`config.mk`:
```
export PLATFORM = asap7
export DESIGN_NAME = alu_cc_writeback_stage_flat
export DESIGN_NICKNAME = d
export VERILOG_FILES = /design/src/rtl/alu_cc_writeback_stage_if.sv /design/src/rtl/alu_cc_writeback_stage.sv /design/src/flat_wrapper.sv
export SDC_FILE = /design/constraint.sdc
export NUM_CORES = 1
export LEC_CHECK = 0
export BUFFER_PORTS_ARGS = -buffer_cell BUFx2_ASAP7_75t_R
export CAP_MARGIN = 20
export CORE_ASPECT_RATIO = 1.1
export CORE_MARGIN = 1
export CORE_UTILIZATION = 55
export CORNER = BC
export CTS_CLUSTER_DIAMETER = 8
export CTS_CLUSTER_SIZE = 28
export DETAILED_ROUTE_END_ITERATION = 8
export PLACE_DENSITY_LB_ADDON = 0.12
export REMOVE_ABC_BUFFERS = 1
export SLEW_MARGIN = 30
export SYNTH_ARGS = -nofsm -noshare
export SYNTH_HDL_FRONTEND = slang
export SYNTH_SLANG_ARGS = --single-unit
```
`constraint.sdc`:
```
# times in ps, capacitances in fF
create_clock -name clk -period 210 [get_ports clk]
set_input_delay 52.5 -clock clk [delete_from_list [all_inputs] [get_ports clk]]
set_output_delay 52.5 -clock clk [all_outputs]
set_load 2 [all_outputs]
```
`src/rtl/alu_cc_writeback_stage_if.sv`:
```
// Handshake, result, condition-code and branch signals between the ALU, this stage and writeback.
// The slave modport is the stage's view; the master modport is the surrounding pipeline's view.
interface alu_cc_writeback_stage_if #(
    parameter int DATA_W = 32,
    parameter int RD_W   = 5
);
    logic              in_valid;
    logic              in_ready;
    logic [DATA_W-1:0] in_result;
    logic              in_z;
    logic              in_n;
    logic              in_c;
    logic              in_v;
    logic [5:0]        in_op;
    logic [RD_W-1:0]   in_rd;
    logic              in_we;
    logic              out_valid;
    logic              out_ready;
    logic [DATA_W-1:0] out_result;
    logic [RD_W-1:0]   out_rd;
    logic              out_we;
    logic [3:0]        icc;
    logic              cin_out;
    logic [3:0]        cond;
    logic              cond_eval;
    logic              branch_valid;
    logic              branch_taken;

    modport slave (
        input  in_valid, in_result, in_z, in_n, in_c, in_v, in_op, in_rd, in_we,
        output in_ready,
        output out_valid, out_result, out_rd, out_we,
        input  out_ready,
        output icc, cin_out,
        input  cond, cond_eval,
        output branch_valid, branch_taken
    );

    modport master (
        output in_valid, in_result, in_z, in_n, in_c, in_v, in_op, in_rd, in_we,
        input  in_ready,
        input  out_valid, out_result, out_rd, out_we,
        output out_ready,
        input  icc, cin_out,
        output cond, cond_eval,
        input  branch_valid, branch_taken
    );
endinterface

```
`src/rtl/alu_cc_writeback_stage.sv`:
```
// ALU writeback stage: 2-entry skid buffer, icc register with ALU carry feedback, Bicc evaluation.
// Define ICC_BYPASS_EN to let branch evaluation and cin_out see the icc value written this cycle.
module alu_cc_writeback_stage #(
    parameter int DATA_W = 32,
    parameter int RD_W   = 5
) (
    input logic                    clk,
    input logic                    reset,
    alu_cc_writeback_stage_if.slave bus
);
    localparam int ENT_W = DATA_W + RD_W + 1;

    typedef enum logic [1:0] {
        EMPTY = 2'd0,
        ONE   = 2'd1,
        FULL  = 2'd2
    } buf_state_t;

    buf_state_t       state, state_next;
    logic             push, pop;
    logic             head_load, head_shift, tail_load;
    logic [ENT_W-1:0] in_entry, head_q, tail_q;
    logic [3:0]       icc_q, icc_next, icc_eval;
    logic             icc_wr;
    logic             taken_raw;
    logic             branch_valid_q, branch_taken_q;
    logic             unused_op;

    assign unused_op = ^bus.in_op[3:2];

    // Handshake flags come from the state register only, so there is no in-to-out combinational path.
    assign bus.in_ready  = (state != FULL);
    assign bus.out_valid = (state != EMPTY);
    assign push = bus.in_valid & bus.in_ready;
    assign pop  = bus.out_valid & bus.out_ready;
    assign in_entry = {bus.in_we, bus.in_rd, bus.in_result};

    always_ff @(posedge clk or posedge reset) begin
        if (reset) state <= EMPTY;
        else       state <= state_next;
    end

    always_comb begin
        state_next = state;
        head_load  = 1'b0;
        head_shift = 1'b0;
        tail_load  = 1'b0;
        case (state)
            EMPTY: begin
                if (push) begin
                    state_next = ONE;
                    head_load  = 1'b1;
                end
            end
            ONE: begin
                if (push && pop) begin
                    head_load = 1'b1;
                end else if (push) begin
                    state_next = FULL;
                    tail_load  = 1'b1;
                end else if (pop) begin
                    state_next = EMPTY;
                end
            end
            FULL: begin
                if (pop) begin
                    state_next = ONE;
                    head_shift = 1'b1;
                end
            end
            default: state_next = EMPTY;
        endcase
    end

    // Head is never cleared on pop so the outputs hold their last value while empty.
    always_ff @(posedge clk or posedge reset) begin
        if (reset) begin
            head_q <= '0;
            tail_q <= '0;
        end else begin
            if (head_load)       head_q <= in_entry;
            else if (head_shift) head_q <= tail_q;
            if (tail_load)       tail_q <= in_entry;
        end
    end

    assign {bus.out_we, bus.out_rd, bus.out_result} = head_q;

    assign icc_wr = push && (bus.in_op[5:4] == 2'b01);

    always_comb begin
        icc_next = icc_q;
        if (icc_wr) begin
            if (bus.in_op[1:0] == 2'b00) icc_next = {bus.in_n, bus.in_z, bus.in_v, bus.in_c};
            else                         icc_next = {bus.in_n, bus.in_z, 2'b00};
        end
    end

`ifdef ICC_BYPASS_EN
    assign icc_eval = icc_next;
`else
    assign icc_eval = icc_q;
`endif

    always_ff @(posedge clk or posedge reset) begin
        if (reset) icc_q <= 4'b0000;
        else       icc_q <= icc_next;
    end

    assign bus.icc     = icc_q;
    assign bus.cin_out = icc_eval[0];

    // icc layout is {N,Z,V,C}; cond[3] inverts the base condition selected by cond[2:0].
    always_comb begin
        taken_raw = 1'b0;
        case (bus.cond[2:0])
            3'b000: taken_raw = 1'b0;
            3'b001: taken_raw = icc_eval[2];
            3'b010: taken_raw = icc_eval[2] | (icc_eval[3] ^ icc_eval[1]);
            3'b011: taken_raw = icc_eval[3] ^ icc_eval[1];
            3'b100: taken_raw = icc_eval[0] | icc_eval[2];
            3'b101: taken_raw = icc_eval[0];
            3'b110: taken_raw = icc_eval[3];
            3'b111: taken_raw = icc_eval[1];
            default: taken_raw = 1'b0;
        endcase
    end

    always_ff @(posedge clk or posedge reset) begin
        if (reset) begin
            branch_valid_q <= 1'b0;
            branch_taken_q <= 1'b0;
        end else begin
            branch_valid_q <= bus.cond_eval;
            if (bus.cond_eval) branch_taken_q <= taken_raw ^ bus.cond[3];
        end
    end

    assign bus.branch_valid = branch_valid_q;
    assign bus.branch_taken = branch_taken_q;
endmodule
```
`src/flat_wrapper.sv`:
```
// flat-port wrapper written by rule: the top's interface ports become plain ports
module alu_cc_writeback_stage_flat 
#(
    parameter int DATA_W = 32,
    parameter int RD_W   = 5
)
  (clk, reset, bus_in_valid, bus_in_result, bus_in_z, bus_in_n, bus_in_c, bus_in_v, bus_in_op, bus_in_rd, bus_in_we, bus_in_ready, bus_out_valid, bus_out_result, bus_out_rd, bus_out_we, bus_out_ready, bus_icc, bus_cin_out, bus_cond, bus_cond_eval, bus_branch_valid, bus_branch_taken);
  alu_cc_writeback_stage_if #(.DATA_W(DATA_W), .RD_W(RD_W)) bus_i ();
  input logic clk;
  input logic reset;
  input wire logic [$bits(bus_i.in_valid)-1:0] bus_in_valid;
  input wire logic [$bits(bus_i.in_result)-1:0] bus_in_result;
  input wire logic [$bits(bus_i.in_z)-1:0] bus_in_z;
  input wire logic [$bits(bus_i.in_n)-1:0] bus_in_n;
  input wire logic [$bits(bus_i.in_c)-1:0] bus_in_c;
  input wire logic [$bits(bus_i.in_v)-1:0] bus_in_v;
  input wire logic [$bits(bus_i.in_op)-1:0] bus_in_op;
  input wire logic [$bits(bus_i.in_rd)-1:0] bus_in_rd;
  input wire logic [$bits(bus_i.in_we)-1:0] bus_in_we;
  output wire logic [$bits(bus_i.in_ready)-1:0] bus_in_ready;
  output wire logic [$bits(bus_i.out_valid)-1:0] bus_out_valid;
  output wire logic [$bits(bus_i.out_result)-1:0] bus_out_result;
  output wire logic [$bits(bus_i.out_rd)-1:0] bus_out_rd;
  output wire logic [$bits(bus_i.out_we)-1:0] bus_out_we;
  input wire logic [$bits(bus_i.out_ready)-1:0] bus_out_ready;
  output wire logic [$bits(bus_i.icc)-1:0] bus_icc;
  output wire logic [$bits(bus_i.cin_out)-1:0] bus_cin_out;
  input wire logic [$bits(bus_i.cond)-1:0] bus_cond;
  input wire logic [$bits(bus_i.cond_eval)-1:0] bus_cond_eval;
  output wire logic [$bits(bus_i.branch_valid)-1:0] bus_branch_valid;
  output wire logic [$bits(bus_i.branch_taken)-1:0] bus_branch_taken;
  assign bus_i.in_valid = bus_in_valid;
  assign bus_i.in_result = bus_in_result;
  assign bus_i.in_z = bus_in_z;
  assign bus_i.in_n = bus_in_n;
  assign bus_i.in_c = bus_in_c;
  assign bus_i.in_v = bus_in_v;
  assign bus_i.in_op = bus_in_op;
  assign bus_i.in_rd = bus_in_rd;
  assign bus_i.in_we = bus_in_we;
  assign bus_in_ready = bus_i.in_ready;
  assign bus_out_valid = bus_i.out_valid;
  assign bus_out_result = bus_i.out_result;
  assign bus_out_rd = bus_i.out_rd;
  assign bus_out_we = bus_i.out_we;
  assign bus_i.out_ready = bus_out_ready;
  assign bus_icc = bus_i.icc;
  assign bus_cin_out = bus_i.cin_out;
  assign bus_i.cond = bus_cond;
  assign bus_i.cond_eval = bus_cond_eval;
  assign bus_branch_valid = bus_i.branch_valid;
  assign bus_branch_taken = bus_i.branch_taken;
  alu_cc_writeback_stage #(.DATA_W(DATA_W), .RD_W(RD_W)) u_core (.clk(clk), .reset(reset), .bus(bus_i));
endmodule
```
### Word-level counts from Yosys, hierarchy flattened

Index checks and enable logic that the tools add are counted.

| word-level totals | value |
|---|---|
| output and inout port bits | 47 |
| logic and storage cells | 52 |
| flip-flop bits (word level) | 84 |

| cells by class | value |
|---|---|
| bitwise operators | 6 |
| reductions and logical operators | 8 |
| muxes and demuxes | 17 |
| equal/unequal tests | 15 |

Operators by type and width:

| operator | count |
|---|---|
| 38-bit 2-to-1 mux | 2 |
| 3-bit == test (second input constant) | 4 |
| 2-bit 2-to-1 mux | 6 |
| 1-bit one-hot mux with 8 select lines | 1 |
| 3-bit by 2-bit == test with 1-bit output (second input constant) | 2 |
| 1-bit 2-to-1 mux | 6 |
| 2-bit one-hot mux with 3 select lines | 1 |
| 2-bit by 1-bit == test with 1-bit output (second input constant) | 2 |
| 2-bit zero test | 2 |
| 2-bit by 1-bit != test with 1-bit output (second input constant) | 2 |
| 2-bit != test (second input constant) | 2 |
| 4-bit AND reduction | 1 |
| 2-bit nonzero test | 2 |
| 3-bit by 1-bit == test with 1-bit output (second input constant) | 1 |
| 3-bit zero test | 1 |
| 3-bit by 1-bit != test with 1-bit output (second input constant) | 1 |
| 1-bit bitwise AND | 2 |
| 2-bit == test (second input constant) | 1 |
| 1-bit logical AND | 2 |
| 1-bit bitwise OR | 2 |
| 1-bit one-hot mux with 2 select lines | 1 |
| 1-bit XOR | 2 |

### Longest topological paths before layout

Gate-level depths: netlist of the first run.

| logic depth | value |
|---|---|
| depth after elaboration | 6 |
| depth in mapped cells | 7 |
| gate-level depth less buffers | 5 |

### Least setup slack after synthesis of the first run

Ideal clock, no wire load.

| timing path | value |
|---|---|
| kind | register to register |
| start point | reg u_core.state[0] |
| end point | reg u_core.head_q[37] |
| slack | 30.5 ps |
| path buffers | 2 |
| cell stages (with the launch flop) | 8 |
| data arrival time | 164.7 ps |
| required time | 195.2 ps |
| setup time | 14.8 ps |
| clock period less this slack | 179.5 ps |
| path through | DFFASRHQNx1 OR2x6 AND2x4 OR2x6 BUFx12f BUFx12f NOR2x1 AO221x2 |

| on the way | value |
|---|---|
| longest elaborated chain between the ends | 6 |
| elaborated cells on any way between the ends | 15 |
| those cells by class | eq/ne (3); mux (6); bitwise (2); reduce/logical (4) |

Ends and longest elaborated chain:

| item | line | RTL |
|---|---|---|
| from (decl) | alu_cc_writeback_stage.sv:19 | `buf_state_t state, state_next;` |
| from (signal assigned) | alu_cc_writeback_stage.sv:40 | `else state <= state_next;` |
| 2-bit != test / 2-bit nonzero test (equally long branches) | alu_cc_writeback_stage.sv:32, alu_cc_writeback_stage.sv:33 |  |
| 1-bit bitwise AND (on tied branches) | alu_cc_writeback_stage.sv:34, alu_cc_writeback_stage.sv:35 |  |
| 1-bit logical AND | alu_cc_writeback_stage.sv:56 | `if (push && pop) begin` |
| 1-bit 2-to-1 mux | alu_cc_writeback_stage.sv:56 |  |
| 1-bit one-hot mux with 2 select lines | alu_cc_writeback_stage.sv:48 | `case (state)` |
| 38-bit 2-to-1 mux / 2-bit nonzero test (equally long branches) | n/a |  |
| to (signal assigned) | alu_cc_writeback_stage.sv:81 | `if (head_load) head_q <= in_entry;` |
| to (signal assigned) | alu_cc_writeback_stage.sv:82 | `else if (head_shift) head_q <= tail_q;` |
| to (decl) | alu_cc_writeback_stage.sv:22 | `logic [ENT_W-1:0] in_entry, head_q, tail_q;` |

Several ways; a longest one is shown, not always the timed one.
A chain may end at the register's enable or synchronous reset.

### Worst setup path after layout of the first run

| timing path | value |
|---|---|
| start point | reg u_core.state[0] |
| end point | out bus_in_ready |

| on the way | value |
|---|---|
| longest elaborated chain between the ends | 1 |

Ends and longest elaborated chain:

| item | line | RTL |
|---|---|---|
| 2-bit != test | alu_cc_writeback_stage.sv:32 | `assign bus.in_ready = (state != FULL);` |
| to (decl) | flat_wrapper.sv:20 | `output wire logic [$bits(bus_i.in_ready)-1:0] bus_in_ready;` |

Every way passes these cells.

==> metrics.yaml, run 1 <==
status:
  outcome: "complete, no violations"
sta:
  fin_skew_ps: 2.79
  tightest_slew_ps: 89.1
  drv_slew: 0
  max_freq_mhz: 5010
  tns_ps: 0
  rsz0062_at_grt: "false"
  finalSetupViolCount: 0
  maxSlewHeadroom: 0.722
  finalHoldViolCount: 0
  period_needed_ps: 200
  fin_crit_sh: 0.950
routing:
  drt-total-wl_um: 1100
  drtAntennaViolNets: 0
  viasPerCell: 6.29
  drtPass1Iterations: 4
  wl_per_cell_um: 1.68
  drc: 0
  drtIter0Drc: 210
  vias: 4142
cts:
  htree_levels: 3
  cts.sinks: 84
  clk_pin_slew_ps: 18
  clk_path_buf_depth: 2
  clock_tree.root_cell: "BUFx4"
  clk_latency_ps: 47
  numCtsBuffers: 9
  cts_tree: "built"
power:
  power.total_w: 0.00209
  power_frac_clock: 0.159
  p_leak_nw: 33.2
  p_switching_w: 0.000680
  comb_power_share: 0.368
  internal-power_w: 0.00141
  power.density_nw_per_um2: 28600
  swShare: 0.326
  peakVddDrop_uv: 10000
  seq_power_share: 0.473
synth:
  synth.yosys.seq_area_share: 0.536
  syn_inst: 390
  synth_top_area_share: 0.536
  synth_compound_gate_area_share: 0.213
  syn_avg_cell_area_um2: 0.152
  synth-seq-cells: 84
  synthAdderAreaFrac: 0
  ys_warn_count: 1
  synth_xor_area_frac: 0
  synth.area.top_cells: "DFFASRHQNx1 54%, NAND2x1 9.1%, OA21x2 7.0%"
  synthSimpleGateAreaFrac: 0.151
  synth_comb_area_leader: "compound AO/OA/AOI/OAI gates"
  yosys.cell_types.count: 29
  synth.largest_area_cell: "DFFASRHQNx1"
  netlist_area_um2: 59.4
floorplan:
  initial_utilization: 0.559
  rows: 40
  fp.coreArea_um2: 106
  num_io_pins: 104
  die_w_um: 11.9
  die_area_um2: 154
  die_height_um: 12.9
final_layout:
  final_area_um2: 73.1
  final_nets: 632
  diodes: 0
  drive_gt1_frac: 0.365
  synthToLayoutAreaGrowth_pct: 23.1
grt:
  grt_max_degree: 36
  grt_pass1_vias: 3881
  grt_usage: 0.0918
  grt_pass1_wl_um: 1790
  gr-total-overflow: 0
setup_path:
  cp.arrival_ps: 147
  worstPathRequired_ps: 158
  startpoint_type: "flip-flop"
  worstSetupEndpointType: "primary output"
  cp_max_fo: 5
  setup.worst_path.class: "reg -> out"
placement:
  hpwl_um: 787
  place_area_um2: 71.5
  numPortBuffers: 101
  gp_congestion: 0.539
hold_path:
  hold_class: "in -> reg"
flow_run:
  drv_cap: 0
cell usage in the layout, fill, tap and decap left out:
cell type / count
INVx2: 2
NOR2x1: 21
INVx3: 2
OR3x2: 1
AND3x4: 1
NAND2x1: 61
AND3x1: 2
NAND2x2: 1
OR3x1: 1
OR2x2: 1
INVx1: 71
NAND3x1: 1
BUFx4: 9
AO21x1: 24
AOI22x1: 1
AO221x1: 9
BUFx3: 5
OR4x1: 3
AO22x1: 1
BUFx2: 103
AO221x2: 10
OAI21x1: 4
TIEHIx1: 84
DFFASRHQNx1: 84
OA21x2: 41
OA211x2: 21
OR2x6: 2
BUFx8: 1
BUFx6f: 8
AO31x2: 1
AND2x4: 1
AND2x2: 1
worst paths after layout:
path / startpoint / slack, ps / end / cells past startpoint
setup reg to reg: u_core.state[0] / 22 / u_core.head_q[30] / 6
max in group asynchronous: reset / 135 / u_core.head_q[32] / 3
setup / recovery: u_core.state[0] / 10 / bus_in_ready / 3
min in group asynchronous: reset / 15 / u_core.tail_q[3] / 2
hold / removal: bus_cond_eval / 7 / u_core.bus.branch_valid / 1
hold reg to reg: u_core.bus.icc[0] / 42 / u_core.bus.icc[0] / 1
metrics by stage:
stage          instances  hold WS, ps  utilization  setup slack [ps]
2_1_floorplan        450         39.2            -              -120
3_3_place_gp         643         42.4        0.674              11.0
3_5_place_dp         643         42.6        0.674              9.35
4_1_cts              658         4.97        0.688              3.69
5_1_grt              658         2.77        0.688              4.30
6_report             658         6.85        0.688              10.5
cells in the mapped netlist (all sizes together):
| cell | number |
|---|---|
| AND2 | 2 |
| AND3 | 3 |
| AO21 | 24 |
| AO22 | 1 |
| AO221 | 19 |
| AO31 | 1 |
| AOI22 | 1 |
| BUF | 23 |
| DFFASRHQN | 84 |
| INV | 73 |
| NAND2 | 62 |
| NAND3 | 1 |
| NOR2 | 21 |
| OA21 | 41 |
| OA211 | 21 |
| OAI21 | 4 |
| OR2 | 3 |
| OR3 | 2 |
| OR4 | 3 |
| TIEHI | 1 |
worst max-delay path: stages, from the launching register on:
cell	delay [ps]
DFFASRHQNx1	47
BUFx3	21
NAND2x2	13
BUFx2	18
cells by family after synthesis:
family	count (synthesis)
AND/OR/NAND/NOR	97
flip-flops	84
buffers and inverters	96
AO/OA/AOI/OAI	112
other	1
registers in the layout (all words and copies together), names as in the netlist:
| signal | count |
|---|---|
| u_core.state | 2 |
| u_core.bus.icc | 4 |
| u_core.bus.branch_taken | 1 |
| u_core.tail_q | 38 |
| u_core.bus.branch_valid | 1 |
| u_core.head_q | 38 |
power by group through the flow:
stage	registers [W]	logic [W]	clock network (W)
global placement	0.00100	0.000757	0
finish	0.000988	0.000769	0.000332
detailed placement	0.00100	0.000765	0
global route	0.00100	0.000809	0.000356
CTS	0.000989	0.000771	0.000337
floorplan	0.000994	0.000580	0
what timing repair did:
item | in CTS | in global routing
endpoints found under the hold margin | 0 | 0
setup buffers | 1 | 0
resized for setup | 0 | 1
endpoints found under the setup margin | 1 | 1
cloned | 0 | 0
hold buffers | 0 | 0
metal layers:
layer | up-vias | wire (um) | part of all wire | GRT usage
M1 | 1546 | - | - | -
M3 | 314 | 518 | 0.47 | 0.172
M6 | 0 | 0 | 0 | 0
M2 | 2210 | 386 | 0.35 | 0.211
M7 | - | 0 | 0 | 0
M4 | 72 | 137 | 0.12 | 0.0298
M5 | 0 | 62 | 0.056 | 0.0447
layout make-up:
type | count | area, um^2
clock buffer | 12 | 1.24
tap | 80 | 2.33
multi-input combinational | 209 | 21.7
clock inverter | 2 | 0.146
fill | 605 | 33.1
timing repair buffer | 114 | 8.97
tie | 84 | 3.67
inverter | 73 | 3.22
sequential | 84 | 31.8
Power figures use the tool's default switching activity.
==> run 2, diff against run 1 <==
Settings changed: CELL_PAD_IN_SITES_DETAIL_PLACEMENT set to 0, CELL_PAD_IN_SITES_GLOBAL_PLACEMENT set to 1, CORE_UTILIZATION 55 to 44, REMOVE_ABC_BUFFERS 1 to unset.
==> metrics.yaml, run 2 (synthesis results as in run 1) <==
status:
  outcome: "complete, no violations"  # unchanged
sta:
  tightest_slew_ps: 86.7  # was 89.1 ps
  finalHoldViolCount: 0  # unchanged
  finalSetupViolCount: 0  # unchanged
  maxSlewHeadroom: 0.729  # was 0.722
  drv_slew: 0  # unchanged
  rsz0062_at_grt: "false"  # unchanged
  tns_ps: 0  # unchanged
  fin_skew_ps: 2.83  # was 2.79 ps
  period_needed_ps: 202  # was 200 ps
  fin_crit_sh: 0.960  # was 0.950
  max_freq_mhz: 4960  # was 5010 MHz
grt:
  grt_pass1_vias: 4018  # was 3881
  gr-total-overflow: 0  # unchanged
  grt_pass1_wl_um: 1930  # was 1790 um
  grt_usage: 0.0820  # was 0.0918
  grt_max_degree: 39  # was 36
setup_path:
  crit_slowest_cell: "DFFASRHQNx1"  # unchanged
  cp_top_family: "simple AND/OR/NAND/NOR gates"  # was flip-flops
  worstPathRequired_ps: 244  # was 158 ps
  path_buf_inv: 2  # unchanged
  cp_slowest_stage_delay_ps: 53  # was 47 ps
  cp.arrival_ps: 236  # was 147 ps
  cp_cell_sequence: "BUFx3 -> OR2x6 -> OR3x2 -> BUFx6f -> NAND2x1 -> OA21x2"  # was BUFx3 -> NAND2x2 -> BUFx2
  setup.worst_path.class: "reg -> reg"  # was reg -> out
  worstSetupEndpointType: "flip-flop"  # was primary output
  cp-startpoint: "u_core.state[0]"  # unchanged
  cp_max_fo: 26  # was 5
  timing.rr.start: "u_core.state[0]"  # unchanged
  startpoint_type: "flip-flop"  # unchanged
flow_run:
  drv_cap: 0  # unchanged
power:
  power.total_w: 0.00218  # was 0.00209 W
  p_leak_nw: 33.6  # was 33.2 nW
  power.density_nw_per_um2: 29500  # was 28600 nW/um^2
  peakVddDrop_uv: 10700  # was 10000 uV
routing:
  wl_m4_um: 105  # was 137 um
  drc: 0  # unchanged
  wl_m2_um: 454  # was 386 um
  drtIter0Drc: 184  # was 210
  drtPass1Iterations: 4  # unchanged
  drt-total-wl_um: 1190  # was 1100 um
  wl_per_cell_um: 1.78  # was 1.68 um
  m3_length_um: 558  # was 518 um
  viasPerCell: 6.21  # was 6.29
  vias: 4148  # was 4142
  drtAntennaViolNets: 0  # unchanged
final_layout:
  drive_gt1_frac: 0.367  # was 0.365
  layout_common_cells: "101 x BUFx2, 84 x DFFASRHQNx1, 84 x TIEHIx1"  # was 103 x BUFx2, 84 x DFFASRHQNx1, 84 x TIEHIx1
  synthToLayoutAreaGrowth_pct: 24.4  # was 23.1%
  fin_util: 0.564  # was 0.688
  fillers: 699  # was 605
  final_nets: 632  # unchanged
  diodes: 0  # unchanged
  final_common_cell: "BUFx2"  # unchanged
cts:
  clk_pin_slew_ps: 20  # was 18 ps
  clock_tree.root_cell: "BUFx4"  # unchanged
  cts_tree: "built"  # unchanged
  htree_levels: 3  # unchanged
  clk_path_buf_depth: 2  # unchanged
  clk_latency_ps: 47  # about the same
  numCtsBuffers: 9  # unchanged
  cts_hold_buf: 0  # unchanged
  cts.sinks: 84  # unchanged
hold_path:
  hp-start: "bus_cond_eval"  # unchanged
  hold_class: "in -> reg"  # unchanged
floorplan:
  die_area_um2: 185  # was 154 um^2
  die_w_um: 13.1  # was 11.9 um
  die_height_um: 14.2  # was 12.9 um
  initial_utilization: 0.454  # was 0.559
  rows: 44  # was 40
  num_io_pins: 104  # unchanged
  fp.coreArea_um2: 131  # was 106 um^2
placement:
  numPortBuffers: 101  # unchanged
  gp_congestion: 0.495  # was 0.539
  hpwl_um: 833  # was 787 um
## run 2: per-layer routing
layer | up-vias | share of wire | GRT usage
M1 | 1548 | - | -
M2 | 2278 | 0.38 | 0.185
M3 | 253 | 0.47 | 0.154
M4 | 69 | 0.088 | 0.0292
M5 | 0 | 0.060 | 0.0362
M6 | 0 | 0 | 0
M7 | - | 0 | 0
## run 2: power breakdown
part	total [W]	switching (W)	leakage, nW	internal, W
combinational	0.000773	0.000352	22.1	0.000421
clock	0.000419	0.000219	1.55	0.000201
sequential	0.000984	0.000139	10.0	0.000845
total	0.00218	0.000710	33.6	0.00147
## run 2: metrics by stage
step | setup slack, ps | cells | hold slack, ps | instance area, um^2
3_5_place_dp | 12.2 | 650 | 42.1 | 71.7
6_report | 8.33 | 668 | 5.44 | 73.8
5_1_grt | 0.784 | 668 | 2.17 | 73.8
2_1_floorplan | 5.10 | 473 | 39.2 | 63.0
4_1_cts | 4.74 | 668 | 3.87 | 73.8
3_3_place_gp | 13.8 | 650 | 41.1 | 71.7
## run 2: repair_timing
| action | CTS | global route |
|---|---|---|
| cloned | 0 | 0 |
| setup endpoints to repair | 1 | 1 |
| resized for setup | 0 | 1 |
| setup buffers | 2 | 0 |
## run 2: final timing paths
path	end	slack [ps]	depth (start not counted)
setup / recovery	u_core.tail_q[10]	8	6
hold / removal	u_core.bus.branch_valid	5	1
setup reg to reg	u_core.tail_q[10]	8	6
hold reg to reg	u_core.bus.icc[0]	41	1
max in group asynchronous	u_core.head_q[17]	140	3
min in group asynchronous	u_core.head_q[0]	13	2
## run 2: cell type report
type | count | area (um^2) | share of cell area
flip-flops and latches | 84 | 31.8 | 0.431
repair buffers | 114 | 8.97 | 0.121
clock inverters | 4 | 0.350 | 0.00474
well taps | 88 | 2.57 | 0.0348
tie cells | 84 | 3.67 | 0.0498
clock buffers | 12 | 1.56 | 0.0211
multi-input cells | 209 | 21.7 | 0.293
inverters | 73 | 3.22 | 0.0436
## run 2: worst register-to-register path, stage by stage (launching register included)
cell	delay (ps)
DFFASRHQNx1	53
BUFx3	23
OR2x6	22
OR3x2	31
BUFx6f	25
NAND2x1	18
OA21x2	17
==> run 3, diff against run 2 <==
Settings changed: ABC_AREA set to 1, CTS_CLUSTER_DIAMETER 8 to unset.
==> metrics.yaml, run 3 <==
status:
  outcome: "complete, no violations"  # unchanged
final_layout:
  final_nets: 653  # was 632
  layout_common_cells: "102 x BUFx2, 84 x DFFASRHQNx1, 84 x TIEHIx1"  # was 101 x BUFx2, 84 x DFFASRHQNx1, 84 x TIEHIx1
  final_common_cell: "BUFx2"  # unchanged
  diodes: 0  # unchanged
  drive_gt1_frac: 0.294  # was 0.367
  synthToLayoutAreaGrowth_pct: 23.2  # was 24.4%
power:
  power.density_nw_per_um2: 28500  # was 29500 nW/um^2
  peakVddDrop_uv: 10800  # was 10700 uV
  power.total_w: 0.00210  # was 0.00218 W
  p_leak_nw: 32.3  # was 33.6 nW
cts:
  cts_tree: "built"  # unchanged
  clk_path_buf_depth: 2  # unchanged
  cts_hold_buf: 0  # unchanged
  clock_tree.root_cell: "BUFx4"  # unchanged
  clk_latency_ps: 47  # about the same
  cts.sinks: 84  # unchanged
  htree_levels: 3  # unchanged
  numCtsBuffers: 9  # unchanged
  clk_pin_slew_ps: 16  # was 20 ps
floorplan:
  die_w_um: 13.1  # about the same
  die_height_um: 14.2  # about the same
  fp.coreArea_um2: 132  # was 131 um^2
  rows: 44  # unchanged
  die_area_um2: 187  # was 185 um^2
  num_io_pins: 104  # unchanged
  initial_utilization: 0.455  # was 0.454
sta:
  finalSetupViolCount: 0  # unchanged
  finalHoldViolCount: 0  # unchanged
  maxSlewHeadroom: 0.701  # was 0.729
  rsz0062_at_grt: "false"  # unchanged
  period_needed_ps: 199  # was 202 ps
  tns_ps: 0  # unchanged
  tightest_slew_ps: 95.8  # was 86.7 ps
  fin_skew_ps: 2.78  # was 2.83 ps
  fin_crit_sh: 0.946  # was 0.960
  max_freq_mhz: 5030  # was 4960 MHz
  drv_slew: 0  # unchanged
synth:
  yosysMostFrequentCell: "DFFASRHQNx1"  # unchanged
  yosys-top-cells-count: "84 x DFFASRHQNx1, 82 x AO21x1, 72 x INVx1"  # was 84 x DFFASRHQNx1, 72 x INVx1, 62 x NAND2x1
  synth-seq-cells: 84  # unchanged
  synthFlopType: "DFFASRHQNx1"  # unchanged
  synth.yosys.seq_area_share: 0.533  # was 0.536
  syn_avg_cell_area_um2: 0.144  # was 0.152 um^2
  synth.area.top_cells: "DFFASRHQNx1 53%, AO21x1 12%, NOR2x1 9.7%"  # was DFFASRHQNx1 54%, NAND2x1 9.1%, OA21x2 7.0%
  async_flop_share: 1.00  # unchanged
  synth.largest_area_cell: "DFFASRHQNx1"  # unchanged
  yosys.cell_types.count: 22  # was 29
  ys_warn_count: 1  # unchanged
  synth_top_area_share: 0.533  # was 0.536
  syn_inst: 414  # was 390
  netlist_area_um2: 59.8  # was 59.4 um^2
setup_path:
  worstPathRequired_ps: 158  # was 244 ps
  setup.worst_path.class: "reg -> out"  # was reg -> reg
  cp_cell_sequence: "INVx1 -> NOR2x1 -> INVx2 -> BUFx2"  # was BUFx3 -> OR2x6 -> OR3x2 -> BUFx6f -> NAND2x1 -> OA21x2
  cp.arrival_ps: 146  # was 236 ps
  path_buf_inv: 3  # was 2
  cp_slowest_stage_delay_ps: 45  # was 53 ps
  r2r_slack_ps: 25  # was 8 ps
  cp_top_family: "flip-flops"  # was simple AND/OR/NAND/NOR gates
  timing.rr.start: "u_core.state[1]"  # was u_core.state[0]
  r2r_end: "u_core.head_q[22]"  # was u_core.tail_q[10]
  cp_max_fo: 6  # was 26
  crit_slowest_cell: "DFFASRHQNx1"  # unchanged
  startpoint_type: "flip-flop"  # unchanged
  r2r.worst_path.cells: 6  # unchanged
  worstSetupEndpointType: "primary output"  # was flip-flop
grt:
  grt_pass1_vias: 3997  # was 4018
  gr-total-overflow: 0  # unchanged
  grt_pass1_wl_um: 1860  # was 1930 um
  grt_usage: 0.0775  # was 0.0820
  grt_max_degree: 58  # was 39
placement:
  gp_congestion: 0.508  # was 0.495
  hpwl_um: 804  # was 833 um
  numPortBuffers: 101  # unchanged
routing:
  wl_per_cell_um: 1.68  # was 1.78 um
  viasPerCell: 6.00  # was 6.21
  drt-total-wl_um: 1150  # was 1190 um
  m3_length_um: 514  # was 558 um
  wl_m2_um: 469  # was 454 um
  drtPass1Iterations: 4  # unchanged
  drc: 0  # unchanged
  vias: 4123  # was 4148
  drtAntennaViolNets: 0  # unchanged
  wl_m4_um: 107  # was 105 um
  drtIter0Drc: 113  # was 184
hold_path:
  hold-path-cell-count: 1  # unchanged
  hold_class: "in -> reg"  # unchanged
  hp-start: "bus_cond_eval"  # unchanged
  hold_end: "u_core.bus.branch_valid"  # unchanged
flow_run:
  drv_cap: 0  # unchanged
run 3: worst max-delay path by stage:
stage	start	to	slack (ps)	cells after the start
4_1_cts	u_core.state[0]	bus_in_ready	3	4
6_report	u_core.state[0]	bus_in_ready	11	4
5_1_grt	u_core.state[0]	bus_in_ready	4	4
2_1_floorplan	reset	u_core.bus.branch_taken	5	1
3_3_place_gp	bus_in_valid	u_core.head_q[23]	22	6
3_5_place_dp	bus_in_valid	u_core.head_q[30]	20	7
run 3: cell families (layout without fill, tap and decap cells):
| family | Yosys count | after routing | share of synthesized area |
|---|---|---|---|
| XOR/XNOR | 2 | 2 | 0.00537 |
| flip-flops | 84 | 84 | 0.533 |
| AO/OA/AOI/OAI | 105 | 105 | 0.174 |
| buffers and inverters | 98 | 200 | 0.0998 |
| AND/OR/NAND/NOR | 124 | 124 | 0.187 |
| other | 1 | 84 | 0.000732 |
run 3: what timing repair did:
action / CTS / global route
gates resized for setup: 0 / 1
setup endpoints to repair: 1 / 1
setup buffers: 2 / 0
run 3: routing by layer:
layer / global-route usage / share of wire
M2: 0.175 / 0.41
M7: 0 / 0
M3: 0.145 / 0.45
M5: 0.0357 / 0.054
M6: 0 / 0
M4: 0.0269 / 0.093
run 3: final cells by class:
| cell class | instances | area, um^2 |
|---|---|---|
| fillers | 744 | 57.9 |
| inverters | 74 | 3.30 |
| repair buffers | 112 | 8.68 |
| flip-flops and latches | 84 | 31.8 |
| clock buffers | 13 | 1.57 |
| clock inverters | 1 | 0.0729 |
| multi-input cells | 231 | 21.9 |
| well taps | 88 | 2.57 |
| tie cells | 84 | 3.67 |
run 3: where the power goes:
part	internal (W)	switching (W)	leakage [nW]
registers	0.000816	0.000115	9.62
logic	0.000409	0.000381	21.3
clock network	0.000186	0.000192	1.31
run 3: through the flow:
stage | hold WS [ps] | instance area (um^2) | setup slack (ps) | instances | util
after floorplan | 42.5 | 63.4 | 5.10 | 497 | -
after global placement | 45.9 | 71.8 | 22.0 | 671 | 0.546
after detailed placement | 47.6 | 71.8 | 20.3 | 671 | 0.546
after CTS | 5.90 | 73.6 | 3.41 | 687 | 0.560
after global routing | 4.61 | 73.6 | 4.12 | 687 | 0.560
final | 7.68 | 73.6 | 11.3 | 687 | 0.560
